**src/rtl/fetch_unit.sv**
```systemverilog
// Instruction fetch front end for ROM port A.
// Keeps the PC, issues one fetch per cycle under a credit limit, tracks the
// fixed ROM read latency with a tag pipe, replays fetches the ROM did not
// validate, and buffers returned words with their PC for decode.
module fetch_unit #(
    parameter logic [31:0] RESET_PC    = 32'h0000_0000,
    parameter int unsigned ROM_LATENCY = 2,
    parameter int unsigned FQ_DEPTH    = 4
) (
    input  logic                      clk,
    input  logic                      reset,
    output logic [31:0]               rom_addr,
    input  logic [31:0]               rom_data,
    input  logic                      rom_valid,
    input  logic                      redirect_valid,
    input  logic [31:0]               redirect_pc,
    output logic                      inst_valid,
    output logic [31:0]               inst_data,
    output logic [31:0]               inst_pc,
    input  logic                      inst_ready,
    output logic [$clog2(FQ_DEPTH):0] fq_count
);

    localparam int unsigned PTR_W = $clog2(FQ_DEPTH);

    logic [31:0]      pc;
    logic             tagValid [ROM_LATENCY];
    logic [31:0]      tagPc    [ROM_LATENCY];
    logic [31:0]      qData    [FQ_DEPTH];
    logic [31:0]      qPc      [FQ_DEPTH];
    logic [PTR_W-1:0] head;
    logic [PTR_W-1:0] tail;
    logic [PTR_W:0]   count;

    logic [31:0]      inflight;
    logic             retValid;
    logic [31:0]      retPc;
    logic             doIssue;
    logic             doPush;
    logic             doPop;
    logic             doReplay;

    // Count fetches still travelling through the ROM; they hold queue credit.
    always_comb begin
        inflight = '0;
        for (int unsigned i = 0; i < ROM_LATENCY; i++) begin
            inflight = inflight + {31'b0, tagValid[i]};
        end
    end

    // Decode this cycle's return, issue and handshake events; redirect wins over all.
    always_comb begin
        retValid = tagValid[ROM_LATENCY-1];
        retPc    = tagPc[ROM_LATENCY-1];
        doPush   = retValid & rom_valid & ~redirect_valid;
        doReplay = retValid & ~rom_valid & ~redirect_valid;
        doPop    = inst_valid & inst_ready & ~redirect_valid;
        doIssue  = ((32'(count) + inflight) < FQ_DEPTH) & ~redirect_valid & ~doReplay;
    end

    // Program counter: redirect, replay of an unvalidated fetch, or sequential advance.
    always_ff @(posedge clk or posedge reset) begin
        if (reset) begin
            pc <= RESET_PC;
        end else if (redirect_valid) begin
            pc <= redirect_pc & 32'hFFFF_FFFC;
        end else if (doReplay) begin
            pc <= retPc;
        end else if (doIssue) begin
            pc <= pc + 32'd4;
        end
    end

    // Tag pipe mirrors the ROM latency; a replay or redirect kills every younger fetch.
    always_ff @(posedge clk or posedge reset) begin
        if (reset) begin
            for (int unsigned i = 0; i < ROM_LATENCY; i++) begin
                tagValid[i] <= 1'b0;
                tagPc[i]    <= '0;
            end
        end else if (redirect_valid || doReplay) begin
            for (int unsigned i = 0; i < ROM_LATENCY; i++) begin
                tagValid[i] <= 1'b0;
            end
        end else begin
            tagValid[0] <= doIssue;
            tagPc[0]    <= pc;
            for (int unsigned i = 1; i < ROM_LATENCY; i++) begin
                tagValid[i] <= tagValid[i-1];
                tagPc[i]    <= tagPc[i-1];
            end
        end
    end

    // Queue pointers and occupancy; simultaneous push and pop leave the count unchanged.
    always_ff @(posedge clk or posedge reset) begin
        if (reset) begin
            head  <= '0;
            tail  <= '0;
            count <= '0;
        end else if (redirect_valid) begin
            head  <= '0;
            tail  <= '0;
            count <= '0;
        end else begin
            if (doPush) begin
                tail <= tail + 1'b1;
            end
            if (doPop) begin
                head <= head + 1'b1;
            end
            if (doPush && !doPop) begin
                count <= count + 1'b1;
            end else if (!doPush && doPop) begin
                count <= count - 1'b1;
            end
        end
    end

    // Queue storage needs no reset: empty entries are never shown to decode.
    always_ff @(posedge clk) begin
        if (doPush) begin
            qData[tail] <= rom_data;
            qPc[tail]   <= retPc;
        end
    end

    // Head of queue presented to decode, forced to zero when empty.
    always_comb begin
        rom_addr   = pc;
        fq_count   = count;
        inst_valid = (count != '0);
        inst_data  = inst_valid ? qData[head] : '0;
        inst_pc    = inst_valid ? qPc[head] : '0;
    end

endmodule

```
**config.mk**
```make
export PLATFORM = asap7
export DESIGN_NAME = fetch_unit
export DESIGN_NICKNAME = d
export VERILOG_FILES = /design/src/rtl/fetch_unit.sv
export SDC_FILE = /design/constraint.sdc
export NUM_CORES = 1
export LEC_CHECK = 0
export ABC_AREA = 1
export BUFFER_PORTS_ARGS = -buffer_cell BUFx4_ASAP7_75t_R
export CORE_MARGIN = 1
export CORE_UTILIZATION = 40
export CORNER = TC
export DETAILED_ROUTE_END_ITERATION = 12
export GPL_ROUTABILITY_DRIVEN = 0
export PLACE_DENSITY = 0.62
export SLEW_MARGIN = 20
export SYNTH_ARGS = -nofsm -noshare
export SYNTH_HDL_FRONTEND = slang
export SYNTH_SLANG_ARGS = --single-unit
```
**constraint.sdc**
```tcl
# times in ps, capacitances in fF
create_clock -name clk -period 530 [get_ports clk]
set_input_delay 26.5 -clock clk [delete_from_list [all_inputs] [get_ports clk]]
set_output_delay 26.5 -clock clk [all_outputs]
set_load 1 [all_outputs]
```
==> flow_metrics.env, run 1 <==
export IMPL_hpwl_um=3380
export IMPL_num_antenna_cells=0
export IMPL_timing_final_ws_setup_ps=86.7
export IMPL_placed_area_um2=267
export IMPL_rsz0062_at_grt="false"
export IMPL_rows=92
export IMPL_synth_cells=1858
export IMPL_synth_cell_area_um2=251
export IMPL_layout_nets=2307
export IMPL_ys_types=35
export IMPL_grt_max_degree=131
export IMPL_placeableCoreArea_um2=621
export IMPL_tritoncts="built"
export IMPL_wl_per_cell_um=2.23
export IMPL_maxSlewHeadroom=0.162
export IMPL_fp_dieArea_um2=731
export IMPL_drive_gt1_frac=0.218
export IMPL_drcViolationCount=0
export IMPL_pwr_share_seq=0.405
export IMPL_synth_top_cell_by_area="DFFHQNx1"
export IMPL_worstPathRequired_ps=503
export IMPL_die_h_um=27.0
export IMPL_crit_path_end_kind="output port"
export IMPL_cts_root_buf="BUFx8"
export IMPL_p_per_area_mw_per_mm2=10500
export IMPL_arrival_ps=417
export IMPL_first_pass_iters=4
export IMPL_drv_cap=0
export IMPL_viasPerCell=7.19
export IMPL_numCtsBuffers=21
export IMPL_drt_initial_drc_count=352
export IMPL_ir_drop_mv=5.03
export IMPL_yosys_warnings=1
export IMPL_clock_latency_ps=95
export IMPL_outcome="complete, no violations"
export IMPL_fmax_mhz=2260
export IMPL_grt_pass1_vias=16400
export IMPL_final_antenna_net_count=0
export IMPL_clk_pin_slew_ps=16
export IMPL_criticalPathCategory="register to output port"
export IMPL_ios=169
export IMPL_initial_utilization=0.404
export IMPL_grt_util_all_layers=0.0876
export IMPL_cts_resized=0
export IMPL_clockBufferDepth=3
export IMPL_grt_pass1_wl_um=8450
export IMPL_yosysTopAreaCellShare=0.298
export IMPL_place_worst_setup_slack_ps=157
export IMPL_setup_viol=0
export IMPL_tightestPinTransition_ps=268
export IMPL_cts_sinks=361
export IMPL_reg2regPathDepth=9
export IMPL_fin_crit_sh=0.836
export IMPL_comb_power_share=0.391
export IMPL_finalHoldViolCount=0
export IMPL_wl_um=5420
export IMPL_syn_area_per_cell_um2=0.135
export IMPL_synth_area_leaders="DFFHQNx1, AO21x1, DFFASRHQNx1"
export IMPL_numPortBuffers=166
export IMPL_internal_power_mw=2.06
export IMPL_synth_seq_area_share=0.456
export IMPL_finalPower_mw=3.05
export IMPL_min_period_ps=443
export IMPL_slew_viol_final=0
export IMPL_die_x_um=27.0
export IMPL_start_kind="register"
export IMPL_cellLeakagePower_nw=239
export IMPL_htreeDepth=1
export IMPL_hold_depth=4
export IMPL_hold_class="input port to register"
export IMPL_cp_max_fo=64
export IMPL_p_sw_uw=987
export IMPL_ys_ff_latch=361
export IMPL_timing_setup_tns_ps=0
export IMPL_skew_ps=10.2
export IMPL_cts_setup_buffers=0
export IMPL_route_vias_total=17500
export IMPL_p_clk_frac=0.204
export IMPL_syn_to_final_growth_pct=16.0
export IMPL_design_area_um2=291
export IMPL_swShare=0.323
export IMPL_hold_buffers=192
export IMPL_gr_total_overflow=0
[logic make-up after synthesis]
| group | count (synthesis) | synth area share |
|---|---|---|
| AND/OR/NAND/NOR | 514 | 0.184 |
| buffers and inverters | 228 | 0.0721 |
| other | 1 | 0.000174 |
| XOR/XNOR | 8 | 0.00511 |
| AO/OA/AOI/OAI | 746 | 0.282 |
| flip-flops | 361 | 0.456 |
[cells in the mapped netlist, drive strengths merged]
library cell / n
NOR3: 4
AO221: 2
OA211: 1
OR3: 14
NAND2: 66
AOI221: 10
NOR2: 383
OAI22: 4
AO22: 1
AO21: 590
XNOR2: 2
DFFASRHQN: 105
INV: 91
DFFHQN: 256
BUF: 137
AOI21: 96
OAI21: 30
AND2: 27
AOI211: 1
NAND3: 3
AND3: 17
XOR2: 6
OA21: 11
TIEHI: 1
[final cells by class]
cell class,instances,area (µm²)
fillers,3101,330
multi-input cells,1268,118
flip-flops and latches,361,114
repair buffers,390,35.2
clock buffers,36,8.69
well taps,184,5.37
tie cells,105,4.59
inverters,91,4.21
clock inverters,2,0.219
[path summary, 6_finish.rpt]
check / startpoint / to / slack [ps]
max in group asynchronous: reset / fq_count[1] / 371
setup reg to reg: fq_count[0] / rom_addr[6] / 166
min in group asynchronous: reset / tagPc[41] / 11
hold reg to reg: tagValid[1] / retValid / 63
hold / removal: rom_data[19] / qData[3][19] / 4
setup / recovery: fq_count[0] / inst_data[31] / 87
[layer usage]
| metal | routed length (µm) | vias to the layer above | track usage |
|---|---|---|---|
| M7 | 0 | - | 0 |
| M6 | 0 | 0 | 0 |
| M5 | 95 | 0 | 0.00986 |
| M4 | 447 | 104 | 0.0189 |
| M3 | 2570 | 807 | 0.176 |
| M2 | 2310 | 9780 | 0.222 |
| M1 | - | 6828 | - |
[worst max-delay path, stage by stage (launching register included)]
cell and delay [ps]:
DFFASRHQNx1 81, AND3x1 42, BUFx6f 51, AOI21x1 36, BUFx4 39
[state kept, by name (all words and copies together) (netlist names)]
signal    cells
tagPc        32
qPc         128
retValid      1
head          2
retPc        32
tail          2
fq_count      3
qData       128
rom_addr     32
tagValid      1
[power by group through the flow]
stage                     clock, mW  combinational, mW  sequential, mW
final                         0.624               1.19            1.23
after global routing          0.651               1.26            1.25
after CTS                     0.630               1.19            1.24
after detailed placement          0               1.15            1.26
after global placement            0               1.14            1.26
after floorplan                   0              0.846            1.24
[cell usage in the layout (no fill, tap or decap), drive strengths merged, types with 3 or more instances in the layout]
cell,n
AND2,27
AND3,17
AO21,590
AOI21,96
AOI221,10
BUF,426
DFFASRHQN,105
DFFHQN,256
INV,93
NAND2,66
NAND3,3
NOR2,383
NOR3,4
OA21,11
OAI21,30
OAI22,4
OR3,14
TIEHI,105
XOR2,6
[stage by stage]
stage / utilization / hold WS, ps / instances
after floorplan: - / 34.4 / 1962
after global placement: 0.430 / 60.9 / 2200
after detailed placement: 0.430 / 60.6 / 2200
after CTS: 0.467 / 0.0652 / 2430
after global routing: 0.469 / 0.342 / 2437
final: 0.469 / 4.10 / 2437
(Power assumes the default switching activity.)
==> run 2, diff against run 1 <==
- clock period: 530 -> 420 ps (I/O delays scaled with it)
==> run 2 against run 1 <==
  * Sequential share of layout area down 0.071 points
  * Combinational power is 25% higher
  * Critical path depth grew 2
  * Clock skew is 0.59 ps higher
  * Worst hold slack improved by 0.051 ps
  * Via count rose by 0.15%
  * Global-route usage is 0.066 points higher
  * Highest routed layer unchanged
  * Power is 24% higher
  * Die area is the same
==> flow_metrics.env, run 2 (synthesis results as in run 1) <==
export IMPL_outcome="complete, no violations"
export IMPL_drt_initial_drc_count=334
export IMPL_cp_max_fo=43
export IMPL_reg2reg_from="retValid"
export IMPL_htreeDepth=1
export IMPL_first_pass_iters=5
export IMPL_final_antenna_net_count=0
export IMPL_die_h_um=27.0
export IMPL_ios=169
export IMPL_hold_class="input port to register"
export IMPL_reg2reg_to="qData[1][11]"
export IMPL_drcViolationCount=0
export IMPL_crit_end="inst_data[15]"
export IMPL_tritoncts="built"
export IMPL_grt_pass1_wl_um=8530
export IMPL_drive_gt1_frac=0.225
export IMPL_slew_viol_final=0
export IMPL_numPortBuffers=166
export IMPL_num_antenna_cells=0
export IMPL_critPathLaunch="head[0]"
export IMPL_reg2regPathDepth=7
export IMPL_viasPerCell=7.14
export IMPL_ir_drop_mv=6.81
export IMPL_post_route_util=0.470
export IMPL_hpwl_um=3390
export IMPL_final_cell_mix="AO21x1, NOR2x1, DFFHQNx1"
export IMPL_setup_viol=0
export IMPL_fp_dieArea_um2=731
export IMPL_start_kind="register"
export IMPL_tightestPinTransition_ps=219
export IMPL_syn_to_final_growth_pct=16.2
export IMPL_gr_total_overflow=0
export IMPL_cellLeakagePower_nw=239
export IMPL_rows=92
export IMPL_skew_ps=10.8
export IMPL_maxSlewHeadroom=0.314
export IMPL_criticalPathCategory="register to output port"
export IMPL_clk_pin_slew_ps=17
export IMPL_grt_max_degree=131
export IMPL_wl_um=5410
export IMPL_rsz0062_at_grt="false"
export IMPL_initial_utilization=0.404
export IMPL_numCtsBuffers=21
export IMPL_finalHoldViolCount=0
export IMPL_reg2reg_slack_ps=75
export IMPL_die_x_um=27.0
export IMPL_crit_path_end_kind="output port"
export IMPL_min_period_ps=406
export IMPL_worstPathRequired_ps=399
export IMPL_clockBufferDepth=3
export IMPL_grt_util_all_layers=0.0883
export IMPL_cts_sinks=361
export IMPL_timing_hold_ws_ps=4.15
export IMPL_grt_pass1_vias=16400
export IMPL_mostFrequentLayoutCell="AO21x1"
export IMPL_drv_cap=0
export IMPL_top_regs="qData x128, qPc x128"
export IMPL_fmax_mhz=2460
export IMPL_route_vias_total=17500
export IMPL_cts_root_buf="BUFx8"
export IMPL_layout_nets=2332
export IMPL_arrival_ps=385
export IMPL_placeableCoreArea_um2=621
export IMPL_timing_setup_tns_ps=0
export IMPL_wl_per_cell_um=2.20
export IMPL_fin_crit_sh=0.967
export IMPL_p_per_area_mw_per_mm2=13000
export IMPL_clock_latency_ps=96
==> run 2: final cells by class <==
class,count,area (µm²)
clock buffer,32,7.77
clock inverter,3,0.321
fill,3114,329
inverter,91,4.21
multi-input combinational,1268,118
sequential,361,114
tap,184,5.37
tie,105,4.59
timing repair buffer,415,36.6
==> run 2: worst min path at each step <==
stage / startpoint / end / slack [ps] / cells after the start
after floorplan: redirect_pc[10] / rom_addr[10] / 29 / 2
after global placement: redirect_pc[10] / rom_addr[10] / 56 / 3
after detailed placement: redirect_pc[10] / rom_addr[10] / 56 / 3
after CTS: redirect_pc[20] / rom_addr[20] / 0.2 / 6
after global routing: redirect_pc[20] / rom_addr[20] / 0.7 / 6
final: redirect_pc[20] / rom_addr[20] / 4 / 6
==> run 2: critical path, cell delays in order (launching register included) <==
cell	delay (ps)
DFFASRHQNx1	71
INVx4	44
BUFx6f	42
AO21x1	38
AO21x1	24
AOI21x1	13
BUFx4	32
==> run 2: metal layers <==
layer	global-route usage	wire length (µm)	share of wire	vias up
M4	0.0203	455	0.084	103
M3	0.178	2560	0.47	812
M6	0	0	0	0
M7	0	0	0	-
M1	-	-	-	6875
M5	0.0110	105	0.019	0
M2	0.220	2280	0.42	9756
==> run 2: stage by stage <==
stage          instance area (µm²)  worst slack (ps)  power (mW)  instances
5_1_grt                        292              2.14        3.93       2459
6_report                       292              13.9        3.79       2459
2_1_floorplan                  255               120        2.63       1962
4_1_cts                        292              11.4        3.82       2459
3_3_place_gp                   268              92.1        3.03       2207
3_5_place_dp                   268              97.9        3.04       2207
==> run 2: power by group <==
| part | internal [mW] | switching (mW) | total (mW) |
|---|---|---|---|
| sequential | 1.37 | 0.185 | 1.56 |
| clock | 0.385 | 0.356 | 0.741 |
| combinational | 0.794 | 0.699 | 1.49 |
==> run 2: repair_timing <==
action / CTS / global route
endpoints found under the setup margin: 0 / 2
gates resized for setup: 0 / 1
hold buffers: 217 / 0
hold endpoints to repair: 223 / 0
setup buffers: 0 / 0
==> run 3, diff against run 2 <==
- BUFFER_PORTS_ARGS: -buffer_cell BUFx4_ASAP7_75t_R -> unset
- DONT_BUFFER_PORTS: unset -> 1
- PLACE_DENSITY: 0.62 -> 0.6
==> run 3 against run 2 <==
  * Register-to-register slack got worse by 19 ps
  * Largest power group unchanged
  * Critical path depth down 3
  * Sequential share of layout area is 1.0 points higher
  * Global-route usage up 0.12 points
  * Design area shrank 2.6%
==> flow_metrics.env, run 3 (synthesis results as in run 1) <==
export IMPL_outcome="complete, no violations"
export IMPL_rows=92
export IMPL_p_per_area_mw_per_mm2=12600
export IMPL_finalHoldViolCount=0
export IMPL_timing_setup_tns_ps=0
export IMPL_viasPerCell=7.16
export IMPL_clk_pin_slew_ps=19
export IMPL_die_x_um=27.0
export IMPL_m2Wirelength_um=2270
export IMPL_gr_total_overflow=0
export IMPL_drv_cap=0
export IMPL_grt_pass1_wl_um=8570
export IMPL_fp_dieArea_um2=731
export IMPL_crit_path_end_kind="output port"
export IMPL_final_antenna_net_count=0
export IMPL_hold_class="input port to register"
export IMPL_cellLeakagePower_nw=229
export IMPL_fin_crit_sh=0.914
export IMPL_layout_nets=2293
export IMPL_ios=169
export IMPL_worstPathRequired_ps=399
export IMPL_criticalPathCategory="register to output port"
export IMPL_htreeDepth=1
export IMPL_wl_um=5530
export IMPL_slew_viol_final=0
export IMPL_reg2reg_slack_ps=56
export IMPL_final_cell_mix="AO21x1, NOR2x1, BUFx2"
export IMPL_cp_max_fo=64
export IMPL_arrival_ps=363
export IMPL_routed_wl_m4_um=490
export IMPL_fmax_mhz=2600
export IMPL_clockBufferDepth=3
export IMPL_placeableCoreArea_um2=621
export IMPL_hpwl_um=3360
export IMPL_tritoncts="built"
export IMPL_numCtsBuffers=21
export IMPL_start_kind="register"
export IMPL_mostFrequentLayoutCell="AO21x1"
export IMPL_initial_utilization=0.404
export IMPL_wl_m3_um=2650
export IMPL_syn_to_final_growth_pct=13.2
export IMPL_grt_util_all_layers=0.0895
export IMPL_tightestPinTransition_ps=229
export IMPL_drive_gt1_frac=0.213
export IMPL_drt_initial_drc_count=413
export IMPL_maxSlewHeadroom=0.285
export IMPL_die_h_um=27.0
export IMPL_numPortBuffers=0
export IMPL_min_period_ps=384
export IMPL_post_layout_nonfiller_instances=2422
export IMPL_drcViolationCount=0
export IMPL_grt_pass1_vias=16300
export IMPL_first_pass_iters=4
export IMPL_clock_latency_ps=93
export IMPL_grt_max_degree=131
export IMPL_post_route_util=0.457
export IMPL_setup_viol=0
export IMPL_top_regs="qData x128, qPc x128"
export IMPL_cts_sinks=361
export IMPL_cts_root_buf="BUFx8"
export IMPL_rsz0062_at_grt="false"
export IMPL_route_vias_total=17300
export IMPL_ir_drop_mv=4.86
export IMPL_cts_setup_buffers=0
export IMPL_skew_ps=10.9
export IMPL_num_antenna_cells=0
export IMPL_wl_per_cell_um=2.28
export IMPL_post_place_cells=2039
==> run 3: cell count changes in the layout (fill, tap and decap cells not counted), sizes merged <==
cell and delta:
BUF -44, INV +7
==> run 3: per-stage QoR <==
stage                     worst slack [ps]  total power [mW]  instance area [µm²]  hold slack [ps]
after floorplan                        120              2.63                  255             28.9
after global placement                 107              2.77                  251             29.5
after detailed placement               104              2.78                  251             29.7
after CTS                             31.2              3.60                  284            0.358
after global routing                  19.8              3.72                  284             1.50
final                                 36.0              3.59                  284             2.87
==> run 3: cell type report <==
| cell class | instances | area (µm²) |
|---|---|---|
| inverter | 91 | 4.21 |
| tap | 184 | 5.37 |
| clock inverter | 10 | 0.773 |
| multi-input combinational | 1268 | 118 |
| fill | 3006 | 337 |
| tie | 105 | 4.59 |
| timing repair buffer | 376 | 29.3 |
| clock buffer | 27 | 7.04 |
| sequential | 361 | 114 |
==> run 3: worst max-delay path, stage by stage, from the launching register on <==
cell and delay, ps:
DFFASRHQNx1 81, AND3x1 41, BUFx6f 53, AOI21x1 40
==> run 3: worst paths after layout <==
check | endpoint | startpoint | cells after the start
worst max-delay path | inst_data[31] | fq_count[0] | 3
worst min-delay path | tagPc[47] | redirect_valid | 3
worst max register to register | rom_addr[11] | fq_count[0] | 9
worst min register to register | retValid | tagValid[1] | 1
max in group asynchronous | tagPc[56] | reset | 6
min in group asynchronous | tagPc[44] | reset | 6
==> run 3: layer usage <==
metal | GRT usage | up-vias | part of all wire
M1 | - | 6799 | -
M2 | 0.215 | 9635 | 0.41
M3 | 0.182 | 791 | 0.48
M4 | 0.0250 | 121 | 0.089
M5 | 0.0141 | 0 | 0.022
M6 | 0 | 0 | 0
M7 | 0 | - | 0
==> run 3: repair_timing <==
action / 4_1_cts / 5_1_grt
hold buffers: 346 / 0
setup endpoints to repair: 0 / 0
hold endpoints to repair: 237 / 0
==> run 3: where the power goes <==
part | total (mW) | switching [mW] | internal [mW]
registers | 1.56 | 0.185 | 1.37
clock network | 0.720 | 0.360 | 0.360
logic | 1.31 | 0.683 | 0.628
